<file path="config.mk">
export PLATFORM = ihp-sg13g2
export DESIGN_NAME = hs_bitstuff_tx
export DESIGN_NICKNAME = d
export VERILOG_FILES = /design/src/rtl/hs_utmi_pkg.sv /design/src/rtl/hs_nrzi_enc.sv /design/src/rtl/hs_bitstuff_tx.sv
export SDC_FILE = /design/constraint.sdc
export NUM_CORES = 1
export LEC_CHECK = 0
export ABC_AREA = 1
export BUFFER_PORTS_ARGS = -buffer_cell sg13g2_buf_2
export CAP_MARGIN = 20
export CORE_MARGIN = 24
export CORE_UTILIZATION = 51
export CTS_BUF_LIST = sg13g2_buf_16
export DETAILED_ROUTE_END_ITERATION = 8
export GPL_TIMING_DRIVEN = 0
export PLACE_DENSITY = 0.77
export SLEW_MARGIN = 20
export SYNTH_ARGS = -nofsm -noshare
export SYNTH_HDL_FRONTEND = slang
export SYNTH_SLANG_ARGS = --single-unit
</file>
<file path="constraint.sdc">
create_clock -name clk -period 1 [get_ports clk]
set_clock_uncertainty 0.15 [all_clocks]
set_input_delay 0.05 -clock clk [delete_from_list [all_inputs] [get_ports clk]]
set_output_delay 0.05 -clock clk [all_outputs]
set_load 0.03 [all_outputs]
</file>
<file path="src/rtl/hs_utmi_pkg.sv">
// Shared types and constants for the HS bit-stuffing transmitter.
// Holds the FSM state encoding, the default stuff run length and the legal word widths.
package hs_utmi_pkg;

  typedef enum logic [1:0] {
    ST_IDLE  = 2'd0,
    ST_SHIFT = 2'd1,
    ST_STUFF = 2'd2,
    ST_DRAIN = 2'd3
  } state_t;

  localparam int STUFF_RUN_DEFAULT = 6;
  localparam int STUFF_RUN_MIN     = 2;
  localparam int STUFF_RUN_MAX     = 15;

  localparam int DATA_W_NARROW = 8;
  localparam int DATA_W_WIDE   = 16;

  function automatic bit data_w_legal(input int w);
    return (w == DATA_W_NARROW) || (w == DATA_W_WIDE);
  endfunction

  function automatic bit stuff_run_legal(input int r);
    return (r >= STUFF_RUN_MIN) && (r <= STUFF_RUN_MAX);
  endfunction

endpackage

</file>
<file path="src/rtl/hs_nrzi_enc.sv">
// NRZI line encoder: a stream 0 toggles the line, a 1 holds it; the line rests at 1.
// Built into hs_bitstuff_tx only when HS_BITSTUFF_NRZI_EN is defined.
module hs_nrzi_enc (
  input  logic clk,
  input  logic rst_n,
  input  logic in_bit,
  input  logic in_valid,
  output logic line
);

  always_ff @(posedge clk or negedge rst_n) begin
    if (!rst_n) begin
      line <= 1'b1;
    end else if (!in_valid) begin
      line <= 1'b1;
    end else if (!in_bit) begin
      line <= ~line;
    end
  end

endmodule

</file>
<file path="src/rtl/hs_bitstuff_tx.sv">
// Parallel-to-serial HS transmitter with zero-bit stuffing after STUFF_RUN consecutive ones.
// Optional NRZI line coding selected by the HS_BITSTUFF_NRZI_EN macro.
module hs_bitstuff_tx
  import hs_utmi_pkg::*;
#(
  parameter int DATA_W    = 8,
  parameter int STUFF_RUN = STUFF_RUN_DEFAULT
) (
  input  logic              clk,
  input  logic              rst_n,
  input  logic [DATA_W-1:0] tx_data,
  input  logic              tx_valid,
  output logic              tx_ready,
  output logic              bit_out,
  output logic              bit_valid,
  output logic              stuff_ind,
  output logic              hold_full,
  output state_t            dbg_state
);

  // Handshake: a word is taken on a rising edge where tx_valid and tx_ready
  // are both high; tx_ready is simply "holding register empty".

  localparam int CNT_W = $clog2(STUFF_RUN + 1);
  localparam int REM_W = $clog2(DATA_W + 1);

  state_t              state_q;
  state_t              state_nxt;
  logic [DATA_W-1:0]   hold_q;
  logic                hold_full_q;
  logic [DATA_W-1:0]   sh_q;
  logic [REM_W-1:0]    rem_q;
  logic [CNT_W-1:0]    ones_q;
  logic                bit_valid_q;
  logic                stuff_ind_q;

  logic last_bit;
  logic run_hit;
  logic sh_empty;
  logic load_sh;
  logic shift_en;
  logic emit_data;
  logic emit_stuff;
  logic clr_ones;
  logic line_bit;
  logic line_valid;

  assign last_bit = (rem_q == REM_W'(1));
  assign sh_empty = (rem_q == '0);
  // The bit now leaving the shifter completes the run when it is a one.
  assign run_hit  = sh_q[0] && (ones_q == CNT_W'(STUFF_RUN - 1));

  always_ff @(posedge clk or negedge rst_n) begin
    if (!rst_n) begin
      state_q <= ST_IDLE;
    end else begin
      state_q <= state_nxt;
    end
  end

  always_comb begin
    state_nxt = state_q;
    case (state_q)
      ST_IDLE: begin
        if (hold_full_q) state_nxt = ST_SHIFT;
      end
      ST_SHIFT: begin
        if (run_hit) begin
          state_nxt = ST_STUFF;
        end else if (last_bit && !hold_full_q) begin
          state_nxt = ST_DRAIN;
        end
      end
      ST_STUFF: begin
        if (!sh_empty || hold_full_q) begin
          state_nxt = ST_SHIFT;
        end else begin
          state_nxt = ST_DRAIN;
        end
      end
      ST_DRAIN: state_nxt = ST_IDLE;
      default:  state_nxt = ST_IDLE;
    endcase
  end

  always_comb begin
    load_sh    = 1'b0;
    shift_en   = 1'b0;
    emit_data  = 1'b0;
    emit_stuff = 1'b0;
    clr_ones   = 1'b0;
    case (state_q)
      ST_IDLE: begin
        load_sh  = hold_full_q;
        clr_ones = 1'b1;
      end
      ST_SHIFT: begin
        emit_data = 1'b1;
        shift_en  = 1'b1;
        load_sh   = last_bit && hold_full_q;
      end
      ST_STUFF: begin
        emit_stuff = 1'b1;
        clr_ones   = 1'b1;
        // A run that ended on a word's last bit left the shifter empty.
        load_sh    = sh_empty && hold_full_q;
      end
      ST_DRAIN: begin
        clr_ones = 1'b1;
      end
      default: begin
        clr_ones = 1'b1;
      end
    endcase
  end

  always_ff @(posedge clk or negedge rst_n) begin
    if (!rst_n) begin
      hold_q      <= '0;
      hold_full_q <= 1'b0;
    end else begin
      if (load_sh) hold_full_q <= 1'b0;
      if (tx_valid && !hold_full_q) begin
        hold_q      <= tx_data;
        hold_full_q <= 1'b1;
      end
    end
  end

  always_ff @(posedge clk or negedge rst_n) begin
    if (!rst_n) begin
      sh_q  <= '0;
      rem_q <= '0;
    end else if (load_sh) begin
      sh_q  <= hold_q;
      rem_q <= REM_W'(DATA_W);
    end else if (shift_en) begin
      sh_q  <= sh_q >> 1;
      rem_q <= rem_q - REM_W'(1);
    end
  end

  always_ff @(posedge clk or negedge rst_n) begin
    if (!rst_n) begin
      ones_q <= '0;
    end else if (clr_ones) begin
      ones_q <= '0;
    end else if (emit_data) begin
      ones_q <= sh_q[0] ? ones_q + CNT_W'(1) : '0;
    end
  end

  assign line_bit   = emit_data & sh_q[0];
  assign line_valid = emit_data | emit_stuff;

  always_ff @(posedge clk or negedge rst_n) begin
    if (!rst_n) begin
      bit_valid_q <= 1'b0;
      stuff_ind_q <= 1'b0;
    end else begin
      bit_valid_q <= line_valid;
      stuff_ind_q <= emit_stuff;
    end
  end

`ifdef HS_BITSTUFF_NRZI_EN
  hs_nrzi_enc u_nrzi (
    .clk      (clk),
    .rst_n    (rst_n),
    .in_bit   (line_bit),
    .in_valid (line_valid),
    .line     (bit_out)
  );
`else
  logic bit_q;

  always_ff @(posedge clk or negedge rst_n) begin
    if (!rst_n) begin
      bit_q <= 1'b0;
    end else begin
      bit_q <= line_bit;
    end
  end

  assign bit_out = bit_q;
`endif

  assign bit_valid = bit_valid_q;
  assign stuff_ind = stuff_ind_q;
  assign hold_full = hold_full_q;
  assign tx_ready  = ~hold_full_q;
  assign dbg_state = state_q;

endmodule
</file>
-- After elaboration in Yosys (flattened, before gate mapping)
Index checks and enable logic that the tools add are counted.
- ROM bits: 0
- RAM bits: 0
- bits of input ports: 11
- bits in latches: 0
- output and inout port bits: 7
- bits in registers: 29
- memories: 0
- mux-type cells: 18
- $mul: 0
- reduce and logical (&&, ||, !) cells: 15
- div/mod/pow operators: 0
- equal/unequal tests: 7
- $add $sub $neg: 2
- bitwise operators: 3
- $lt $le $gt $ge: 0
- shift operators: 0
- operator list (cell ; count):
    two-way mux 8 bit ; 2
    two-way mux 3 bit ; 3
    two-way mux 2 bit ; 4
    two-way mux 4 bit ; 2
    case mux 2 bit (4 select lines) ; 1
    nonzero test 2 bit ; 3
    logical AND 1 bit ; 5
    two-way mux 1 bit ; 5
    equality test 2 bit (second input constant) ; 2
    equality test 4 x 1 -> 1 bit (second input constant) ; 1
    logical NOT 4 bit ; 1
    subtractor 4 x 1 -> 4 bit (second input constant) ; 1
    adder 3 x 1 -> 3 bit (second input constant) ; 1
    equality test 3 bit (second input constant) ; 1
    != test 3 bit (second input constant) ; 1
    case mux 1 bit (3 select lines) ; 1
    OR reduction 3 bit ; 1
    equality test 2 x 1 -> 1 bit (second input constant) ; 1
    logical NOT 1 bit ; 2
    logical NOT 2 bit ; 1
    != test 2 bit (second input constant) ; 1
    AND reduction 2 bit ; 1
    bitwise AND 1 bit ; 1
    logical OR 1 bit ; 1
    2 further kinds ; 2

-- Longest topological paths before layout
Gate-level depths: netlist of the first run.
- word-level depth: 5
- mapped depth: 10
- mapped depth without buffers: 8

-- Least setup slack after synthesis of the first run
No wires, ideal clock.
- path kind: register to register
- start point: register state_q[1], in the netlist dbg_state[1]
- end point: register sh_q[6]
- setup time: 0.118 ns
- buffers on the path: 2
- data arrival time: 0.953 ns
- slack: -0.221 ns
- cell stages (with the launch flop): 11
- period minus slack after synthesis: 1.221 ns
- required time: 0.732 ns
- cell sequence: dfrbpq_1 inv_4 nor2_2 nand3_1 nand3_1 buf_4 nand2_2 buf_8 nand2_2 nand2_2 nand2_2
- cells in the longest elaborated chain, start to end: 3
- elaborated cells between the ends (all ways): 7
- ends and longest elaborated chain (element ; line ; text):
    start, declared ; hs_bitstuff_tx.sv:27 ; state_t state_q;
    start signal, assigned ; hs_bitstuff_tx.sv:57 ; state_q <= state_nxt;
    equality test 2 bit (tied with other cells) ; hs_bitstuff_tx.sv:92 ; case (state_q)
    case mux 1 bit (3 select lines) / two-way mux 1 bit (equally long branches) ; hs_bitstuff_tx.sv:92 ;
    two-way mux 8 bit / nonzero test 2 bit (equally long branches) ; n/a ;
    end signal, assigned ; hs_bitstuff_tx.sv:135 ; sh_q <= hold_q;
    end signal, assigned ; hs_bitstuff_tx.sv:138 ; sh_q <= sh_q >> 1;
    end, declared ; hs_bitstuff_tx.sv:31 ; logic [DATA_W-1:0] sh_q;
Parallel ways exist; a longest one is shown, timed or not.
A chain may end at the register's enable or synchronous reset.

-- Worst setup path in the final report of the first run
- start point: register state_q[0], in the netlist dbg_state[0]
- end point: register sh_q[5]
Same word-level chain as after synthesis.

==> summary.txt, run 1 <==
Placed design
  • RePlAce Congestion: 0.496
  • Port bufs: 17
  • Hpwl dp: 3080 um
  • Post-Place Cell Area: 2700 um2

Routing
  • Total routed wirelength: 5010 um
  • Via density: 5.45
  • DR iter-0 viols: 111
  • DRT Metal2 WL: 2930 um
  • Final ANT Viol Nets: 0
  • Vias: 1,242
  • DRC viols: 0
  • Metal3 routed WL: 1950 um
  • Drt pass-1 iters: 4
  • Routed wl Metal4: 139 um
  • Drt wl/cell: 22.0 um

Timing
  • Setup slack after layout: -0.220 ns
  • Slew Viols, Final: 0
  • Worst slew pin tran: 0.244 ns
  • Minimum clock period: 1.22 ns
  • Final hold vios: 0
  • Setup TNS: -2.45 ns
  • Tightest hold margin: 0.0189 ns
  • Unrepaired setup endpoints after global routing: true
  • Max-fanout violation count: 0
  • FMAX: 0.820 GHz
  • Max-slew headroom: 90.3%
  • Final setup viols: 17
  • Final worst-path cycle share: 122%

Status
  • Outcome: finished, violations left
  • Failing checks: negative setup slack

Finish
  • Ant. Diodes: 0
  • Layout Nets: 234
  • Seq. cell area: 1430 um2
  • Share of layout cells above drive strength 1: 28.9%
  • Fill cells: 171
  • Commonest non-fill, non-tap cell in the layout: nand2_1
  • Area of the multi-input gates: 898 um2
  • Final instance area: 3610 um2
  • Most frequent cells in the layout: 34 x nand2_1, 26 x dfrbpq_1, 23 x buf_1
  • Area grow syn2layout: 47.1%

Power
  • Maximum vdd drop: 0.0148 V
  • Static Leakage: 87.1 nW
  • Overall power: 6.30 mW
  • Power Dens Cells: 1740 nW/um2

Die
  • Core region area: 4440 um2
  • Initial Util: 55.3%
  • Die height: 117 um
  • Die span in x: 117 um
  • Die area: 13,800 um2
  • Ports: 18
  • Num tapcells: 0
  • Row cnt: 17

Critical path
  • Crit path kind: flop to flop
  • Crit Path Max Fanout: 7
  • Crit path DAT: 1.11 ns
  • WP data required: 0.89 ns
  • Crit start category: flop
  • CP endpoint kind: flop

Clock tree
  • Clk slew on worst S/H paths: 0.02 ns
  • Max Root-Sink Buffers: 2
  • Root Buffer: buf_16
  • H-tree Lvls: 3
  • TritonCTS clock tree: built
  • CTS Buf Count: 9
  • Clock latency at the later pin of the worst-skew pair: 0.16 ns
  • Sinks on Clock Net: 29

Global route
  • Initial antenna violation count: 0
  • Vias in the first global route: 1,272
  • Total grt overflow: 0
  • Largest net degree at the start of global routing: 9
  • Gr usage total: 5.21%
  • First-pass GRT wire length: 8070 um

Synthesis
  • Synth Register Bits: 29
  • Yosys warnings: 1
  • Distinct cells, synth: 21
  • Post-synthesis sequential area ratio: 57.8%
  • Synth Instances: 154
  • Syn Std Cell Area: 2460 um2
  • Post-Syn Area per Cell: 16.0 um2
  • Synthesized Nets: 165

Min path
  • Hold Crit Class: input port to flop

Job
  • Max-cap violation count: 0
-- sequential cells by signal (all words and copies together), names as in the netlist --
name	count
hold_full	1
stuff_ind	1
ones_q	3
dbg_state	2
hold_q	8
bit_out	1
bit_valid	1
rem_q	4
sh_q	8
-- layout make-up --
cell class	count	area share, %
repair buffers	59	18.6
flip-flops and latches	29	39.5
multi-input cells	101	24.8
clock inverters	7	1.05
plain buffers	4	1.56
clock buffers	9	11.3
inverters	19	3.21
-- metrics by stage --
step | worst slack (ns) | std cells | util (%)
2_1_floorplan | -0.155 | 154 | -
3_3_place_gp | -0.200 | 171 | 59.0
3_5_place_dp | -0.573 | 182 | 60.8
4_1_cts | -0.196 | 228 | 79.6
5_1_grt | -0.306 | 228 | 81.4
6_report | -0.220 | 228 | 81.4
-- Yosys cell counts --
master	number	area, um2
inv_1	17	92.5
buf_8	1	23.6
buf_1	1	7.26
nor2_1	15	109
and2_1	1	9.07
inv_4	1	10.9
nand2_2	4	43.5
nor2_2	4	43.5
nand2_1	36	261
inv_2	1	7.26
a21oi_1	13	118
o21ai_1	3	27.2
buf_2	1	9.07
nand3b_1	1	12.7
mux2_1	1	18.1
xor2_1	1	14.5
nand3_1	20	181
nor3_1	1	9.07
nand2b_1	1	9.07
dfrbpq_1	29	1420
buf_4	2	29.0
-- repair_timing --
item / CTS / global route
setup buffers: 36 / 9
hold endpoints to repair: 8 / 0
hold buffers: 8 / 0
endpoints found under the setup margin: 22 / 25
pin swaps: 7 / 7
resized for setup: 20 / 12
-- worst max-delay path, cell delays in order (launching register included) --
cell and delay [ns]:
dfrbpq_2 0.19, inv_1 0.08, nand2_1 0.07, nand3_1 0.16, buf_8 0.12, nand2_2 0.04, buf_4 0.12, nand2_1 0.06
nand2_1 0.05, nand2_1 0.05
-- cells by family after synthesis --
| logic type | Yosys count | share of synthesized area (%) |
|---|---|---|
| AOI/OAI and AO/OA | 16 | 5.91 |
| xor gates and xnor gates | 1 | 0.591 |
| buffers and inverters | 24 | 7.31 |
| DFF | 29 | 57.8 |
| muxes | 1 | 0.739 |
| and+or+nand+nor | 83 | 27.6 |
-- worst paths after layout --
kind / startpoint / to / slack, ns / cells past startpoint
worst max register to register: dbg_state[0] / sh_q[5] / -0.22 / 9
max in group asynchronous: rst_n / rem_q[1] / 0.38 / 3
min in group asynchronous: rst_n / sh_q[1] / 0.24 / 3
worst min-delay path: tx_valid / hold_q[4] / 0.02 / 4
worst max-delay path: dbg_state[0] / sh_q[5] / -0.22 / 9
worst min register to register: hold_q[4] / hold_q[4] / 0.14 / 2
-- layer usage --
metal / share of wire, % / GRT usage, % / up-vias
Metal5: 0 / 0 / -
Metal3: 39 / 7.28 / 26
Metal1: - / - / 654
Metal4: 2.8 / 0.572 / 0
Metal2: 58 / 13.8 / 562
-- report_power, final --
part	internal, mW	switching, mW	total [mW]
combinational	0.966	1.10	2.06
sequential	2.30	0.166	2.47
clock	1.32	0.444	1.77
Power figures use the tool's default switching activity.
==> inputs of run 2 (changes only) <==
--- a/config.mk
+++ b/config.mk
@@ -9,11 +9,11 @@
 export BUFFER_PORTS_ARGS = -buffer_cell sg13g2_buf_2
 export CAP_MARGIN = 20
 export CORE_MARGIN = 24
-export CORE_UTILIZATION = 51
+export CORE_UTILIZATION = 53
 export CTS_BUF_LIST = sg13g2_buf_16
 export DETAILED_ROUTE_END_ITERATION = 8
 export GPL_TIMING_DRIVEN = 0
-export PLACE_DENSITY = 0.77
+export PLACE_DENSITY = 0.76
 export SLEW_MARGIN = 20
 export SYNTH_ARGS = -nofsm -noshare
 export SYNTH_HDL_FRONTEND = slang
==> constraint.sdc (replaced) <==
create_clock -name clk -period 1.49 [get_ports clk]
set_clock_uncertainty 0.15 [all_clocks]
set_input_delay 0.0745 -clock clk [delete_from_list [all_inputs] [get_ports clk]]
set_output_delay 0.0745 -clock clk [all_outputs]
set_load 0.03 [all_outputs]
==> run 2 against run 1 <==
The run now ends clean; critical path type unchanged; largest power group unchanged; clock-buffer cell count is the same; power down 39%; critical endpoint is now sh_q[0]; highest routed layer unchanged; design area fell by 9.6%.
==> summary.txt, run 2 (synthesized netlist as in run 1, its figures left out) <==
Status
  • Outcome: completed

Routing
  • Total routed wirelength: 4290 um
  • Drt pass-1 iters: 4
  • Via density: 5.60
  • DRC viols: 0
  • Top layer used by detailed routing: Metal4
  • Final ANT Viol Nets: 0
  • Vias: 1,137
  • Metal3 routed WL: 1680 um
  • DRT Metal2 WL: 2500 um
  • DR iter-0 viols: 43
  • Drt wl/cell: 21.1 um
  • Routed wl Metal4: 108 um

Placed design
  • Hpwl dp: 3140 um
  • Port bufs: 17
  • Post-Place Cell Area: 2680 um2
  • RePlAce Congestion: 0.488

Timing
  • FMAX: 0.730 GHz
  • Worst slew pin tran: 0.222 ns
  • Slew Viols, Final: 0
  • Final worst-path cycle share: 92.0%
  • Tightest hold margin: 0.0862 ns
  • Minimum clock period: 1.37 ns
  • Final hold vios: 0
  • Max-slew headroom: 91.1%
  • Final setup viols: 0
  • Max-fanout violation count: 0
  • Unrepaired setup endpoints after global routing: false

Critical path
  • WP data required: 1.37 ns
  • Crit path DAT: 1.25 ns
  • CP endpoint kind: flop
  • Crit Path Max Fanout: 8
  • Crit path kind: flop to flop
  • Crit start category: flop

Global route
  • Gr usage total: 4.72%
  • First-pass GRT wire length: 6980 um
  • Total grt overflow: 0
  • Largest net degree at the start of global routing: 9
  • Initial antenna violation count: 0
  • Vias in the first global route: 1,144

Clock tree
  • Sinks on Clock Net: 29
  • Max Root-Sink Buffers: 2
  • H-tree Lvls: 3
  • TritonCTS clock tree: built
  • CTS Buf Count: 9
  • Clk slew on worst S/H paths: 0.02 ns
  • Root Buffer: buf_16
  • Clock latency at the later pin of the worst-skew pair: 0.16 ns

Die
  • Ports: 18
  • Die height: 116 um
  • Num tapcells: 0
  • Initial Util: 56.5%
  • Die area: 13,500 um2
  • Die span in x: 116 um
  • Row cnt: 17
  • Core region area: 4350 um2

Power
  • Static Leakage: 97.7 nW
  • Clock Power Share: 30.4%
  • Flop pwr share: 43.2%
  • NetSw: 1.00 mW
  • Sw Share: 26.2%
  • Power Dens Cells: 1170 nW/um2
  • Overall power: 3.83 mW
  • Comb power frac: 26.4%
  • Internal Power: 2.83 mW
  • Maximum vdd drop: 0.0140 V

Finish
  • Commonest non-fill, non-tap cell in the layout: nand2_1
  • Share of layout cells above drive strength 1: 22.7%
  • Area grow syn2layout: 32.9%
  • Most frequent cells in the layout: 36 x nand2_1, 27 x dfrbpq_1, 21 x buf_2
  • Final instance area: 3270 um2
  • Layout Nets: 213
  • Biggest regs: hold_q: 8 flops, sh_q: 8 flops, rem_q: 4 flops
  • Ant. Diodes: 0

Job
  • Max-cap violation count: 0

Min path
  • Hold Crit Class: input port to flop
[run 2: cell count changes in the layout (fill, tap and decap cells not counted), moves of 2 or more]
cell	delta
nand2_1	+2
nand2_2	-2
inv_2	-3
nor2_2	-2
a21oi_1	+3
a21oi_2	-3
buf_1	-13
nor2_1	+2
buf_8	-5
[run 2: per-layer routing]
| metal | up-vias | GRT usage (%) |
|---|---|---|
| Metal1 | 606 | - |
| Metal2 | 504 | 13.2 |
| Metal3 | 27 | 6.47 |
| Metal4 | 0 | 0.0684 |
| Metal5 | - | 0 |
[run 2: stage by stage]
stage          setup slack, ns  instances  setup TNS, ns  util [%]
5_1_grt                 0.0170        203              0      75.1
2_1_floorplan            0.269        154              0         -
4_1_cts                0.00156        202              0      74.6
6_report                 0.120        203              0      75.1
3_5_place_dp            -0.113        181         -0.566      61.7
3_3_place_gp             0.256        171              0      60.0
[run 2: path summary, 6_finish.rpt]
path	startpoint	end	slack, ns	cells after the start
worst max register to register	rem_q[1]	sh_q[0]	0.12	10
worst min register to register	dbg_state[0]	stuff_ind	0.13	1
max in group asynchronous	rst_n	bit_valid	0.74	3
worst min-delay path	tx_valid	hold_q[6]	0.09	4
min in group asynchronous	rst_n	sh_q[2]	0.16	2
worst max-delay path	rem_q[1]	sh_q[0]	0.12	10
[run 2: area by class of cell]
cell class              instances  area [um2]
inverters                      19         111
fillers                       178        1080
clock inverters                 3        16.3
multi-input cells             101         860
repair buffers                 37         377
clock buffers                   9         408
plain buffers                   5        68.9
flip-flops and latches         29        1420
[run 2: power groups by stage]
stage          combinational, mW  clock (mW)  sequential (mW)
2_1_floorplan              0.642           0             1.69
3_3_place_gp               0.901           0             1.64
3_5_place_dp               0.975           0             1.66
4_1_cts                     1.00        1.18             1.65
5_1_grt                     1.14        1.22             1.68
6_report                    1.01        1.16             1.65
[run 2: what timing repair did]
action / 4_1_cts / 5_1_grt
hold buffers: 8 / 0
setup buffers: 1 / 1
hold endpoints to repair: 8 / 0
setup endpoints to repair: 7 / 12
pin swaps: 0 / 1
resized for setup: 0 / 6
[run 2: worst max-delay path: stages, from the launching register on]
cell and delay (ns):
dfrbpq_1 0.20, nor2_2 0.09, nand3_1 0.12, nand3_1 0.06
buf_4 0.09, buf_2 0.12, nand2_2 0.08, buf_8 0.09
buf_2 0.11, nand3_1 0.06, nand2_1 0.06
==> inputs of run 3 (changes only) <==
--- a/config.mk
+++ b/config.mk
@@ -9,11 +9,10 @@
 export BUFFER_PORTS_ARGS = -buffer_cell sg13g2_buf_2
 export CAP_MARGIN = 20
 export CORE_MARGIN = 24
-export CORE_UTILIZATION = 53
-export CTS_BUF_LIST = sg13g2_buf_16
+export CORE_UTILIZATION = 51
 export DETAILED_ROUTE_END_ITERATION = 8
 export GPL_TIMING_DRIVEN = 0
-export PLACE_DENSITY = 0.76
+export PLACE_DENSITY = 0.77
 export SLEW_MARGIN = 20
 export SYNTH_ARGS = -nofsm -noshare
 export SYNTH_HDL_FRONTEND = slang
==> constraint.sdc (replaced) <==
create_clock -name clk -period 1.1 [get_ports clk]
set_clock_uncertainty 0.15 [all_clocks]
set_input_delay 0.055 -clock clk [delete_from_list [all_inputs] [get_ports clk]]
set_output_delay 0.055 -clock clk [all_outputs]
set_load 0.03 [all_outputs]
==> run 3 against run 2 <==
First-iteration DRC count rose by 110%; sequential cell count did not move; routed wire length rose by 9.9%; global-route usage rose by 0.38 points; the flow now finishes with violations (negative setup slack); power rose by 14%; critical path depth did not move; worst setup slack got worse by 0.24 ns.
==> summary.txt, run 3 (synthesized netlist as in run 1, its figures left out) <==
Die
  • Die area: 13,800 um2
  • Ports: 18
  • Num tapcells: 0
  • Row cnt: 17
  • Die span in x: 117 um
  • Core region area: 4440 um2
  • Initial Util: 55.3%
  • Die height: 117 um

Critical path
  • Crit start category: flop
  • Crit Path Max Fanout: 8
  • WP data required: 1.07 ns
  • Critical R2R Capture: sh_q[6]
  • Worst r2r src: rem_q[0]
  • CP endpoint kind: flop
  • Crit path DAT: 1.19 ns
  • R2r setup slk: -0.12 ns
  • Crit path kind: flop to flop
  • Worst r2r path cells: 10

Finish
  • Commonest non-fill, non-tap cell in the layout: nand2_1
  • Biggest regs: hold_q: 8 flops, sh_q: 8 flops, rem_q: 4 flops
  • Most frequent cells in the layout: 34 x nand2_1, 30 x buf_2, 23 x dfrbpq_1
  • Final std cells w/o fill: 216
  • Area grow syn2layout: 27.8%
  • Layout Nets: 222
  • Ant. Diodes: 0
  • Share of layout cells above drive strength 1: 27.3%

Timing
  • Worst slew pin tran: 0.231 ns
  • Tightest hold margin: 0.0646 ns
  • Final hold vios: 0
  • Max-fanout violation count: 0
  • Final worst-path cycle share: 111%
  • Unrepaired setup endpoints after global routing: true
  • Max-slew headroom: 90.8%
  • Slew Viols, Final: 0
  • FMAX: 0.817 GHz
  • Minimum clock period: 1.22 ns
  • Setup TNS: -1.03 ns
  • Final setup viols: 12
  • Setup slack after layout: -0.124 ns

Routing
  • Vias: 1,179
  • Drt pass-1 iters: 4
  • Final ANT Viol Nets: 0
  • DRC viols: 0
  • DR iter-0 viols: 91
  • DRT Metal2 WL: 2590 um
  • Metal3 routed WL: 1870 um
  • Top layer used by detailed routing: Metal4
  • Via density: 5.46
  • Drt wl/cell: 21.8 um
  • Routed wl Metal4: 250 um
  • Total routed wirelength: 4710 um

Global route
  • Gr usage total: 5.10%
  • Initial antenna violation count: 0
  • Vias in the first global route: 1,209
  • Largest net degree at the start of global routing: 9
  • Total grt overflow: 0
  • First-pass GRT wire length: 7600 um

Job
  • Max-cap violation count: 0

Clock tree
  • Clock latency at the later pin of the worst-skew pair: 0.24 ns
  • TritonCTS clock tree: built
  • Clk slew on worst S/H paths: 0.06 ns
  • CTS Buf Count: 9
  • Root Buffer: buf_2
  • Sinks on Clock Net: 29
  • Max Root-Sink Buffers: 2
  • H-tree Lvls: 3

Power
  • Static Leakage: 100 nW
  • Maximum vdd drop: 0.0138 V
  • Comb power frac: 38.1%
  • Power Dens Cells: 1390 nW/um2
  • Internal Power: 3.03 mW
  • Sw Share: 30.5%
  • Flop pwr share: 51.4%
  • Clock Power Share: 10.5%
  • Overall power: 4.37 mW
  • NetSw: 1.33 mW

Min path
  • Hold Crit Class: input port to async pin

Status
  • Failing checks: negative setup slack
  • Outcome: finished, violations left

Placed design
  • RePlAce Congestion: 0.481
  • Hpwl dp: 3180 um
  • Total placed cells including tap cells: 181
  • Port bufs: 17
==> run 3: cell count changes in the layout (fill, tap and decap cells not counted), sizes merged <==
| cell | change |
|---|---|
| buf | +12 |
| dlygate4sd3 | +1 |
==> run 3: stage by stage <==
step | cell area (um2) | setup WS (ns) | utilization (%)
6_report | 3140 | -0.124 | 70.7
5_1_grt | 3140 | -0.216 | 70.7
4_1_cts | 3100 | -0.111 | 69.9
3_5_place_dp | 2690 | -0.484 | 60.5
3_3_place_gp | 2610 | -0.119 | 58.9
2_1_floorplan | 2460 | -0.0577 | -
==> run 3: power by group through the flow <==
stage | Clock [mW] | Sequential (mW) | Combinational, mW
6_report | 0.458 | 2.24 | 1.67
5_1_grt | 0.525 | 2.27 | 1.86
4_1_cts | 0.468 | 2.24 | 1.57
3_5_place_dp | 0 | 2.25 | 1.32
3_3_place_gp | 0 | 2.23 | 1.22
2_1_floorplan | 0 | 2.29 | 0.874
==> run 3: cell type report <==
type,count,area (um2)
Timing Repair Buffer,47,537
Buffer,4,54.4
Clock inverter,3,16.3
Fill cell,221,1300
Sequential cell,29,1430
Inverter,19,116
Multi-Input combinational cell,101,873
Clock buffer,13,111
==> run 3: critical path: stages, from the launching register on <==
cell and delay, ns:
dfrbpq_2 0.21, inv_1 0.04, nor2_2 0.03, nand3_1 0.05
nand3_1 0.14, buf_8 0.12, nand2_2 0.04, buf_8 0.09
buf_16 0.07, nand3_1 0.13, nand2_2 0.05
==> run 3: how the worst max path moves through the flow <==
stage | slack [ns] | cells past startpoint | start | endpoint
after detailed placement | -0.48 | 12 | rem_q[0] | sh_q[6]
after global routing | -0.22 | 10 | dbg_state[1] | sh_q[6]
after global placement | -0.12 | 10 | rem_q[0] | sh_q[6]
after floorplan | -0.06 | 10 | dbg_state[1] | sh_q[6]
after CTS | -0.11 | 10 | dbg_state[1] | sh_q[6]
final | -0.12 | 10 | rem_q[0] | sh_q[6]
==> run 3: per-layer routing <==
metal	GRT usage, %	vias to the layer above
Metal1	-	626
Metal2	14.0	509
Metal3	6.91	44
Metal4	0.370	0
Metal5	0	-
==> run 3: timing repair <==
| action | CTS | global route |
|---|---|---|
| pin swaps | 7 | 2 |
| setup endpoints to repair | 21 | 22 |
| cloned | 0 | 0 |
| hold buffers | 9 | 0 |
| hold endpoints to repair | 8 | 0 |
| gates resized for setup | 22 | 4 |
| setup buffers | 10 | 3 |
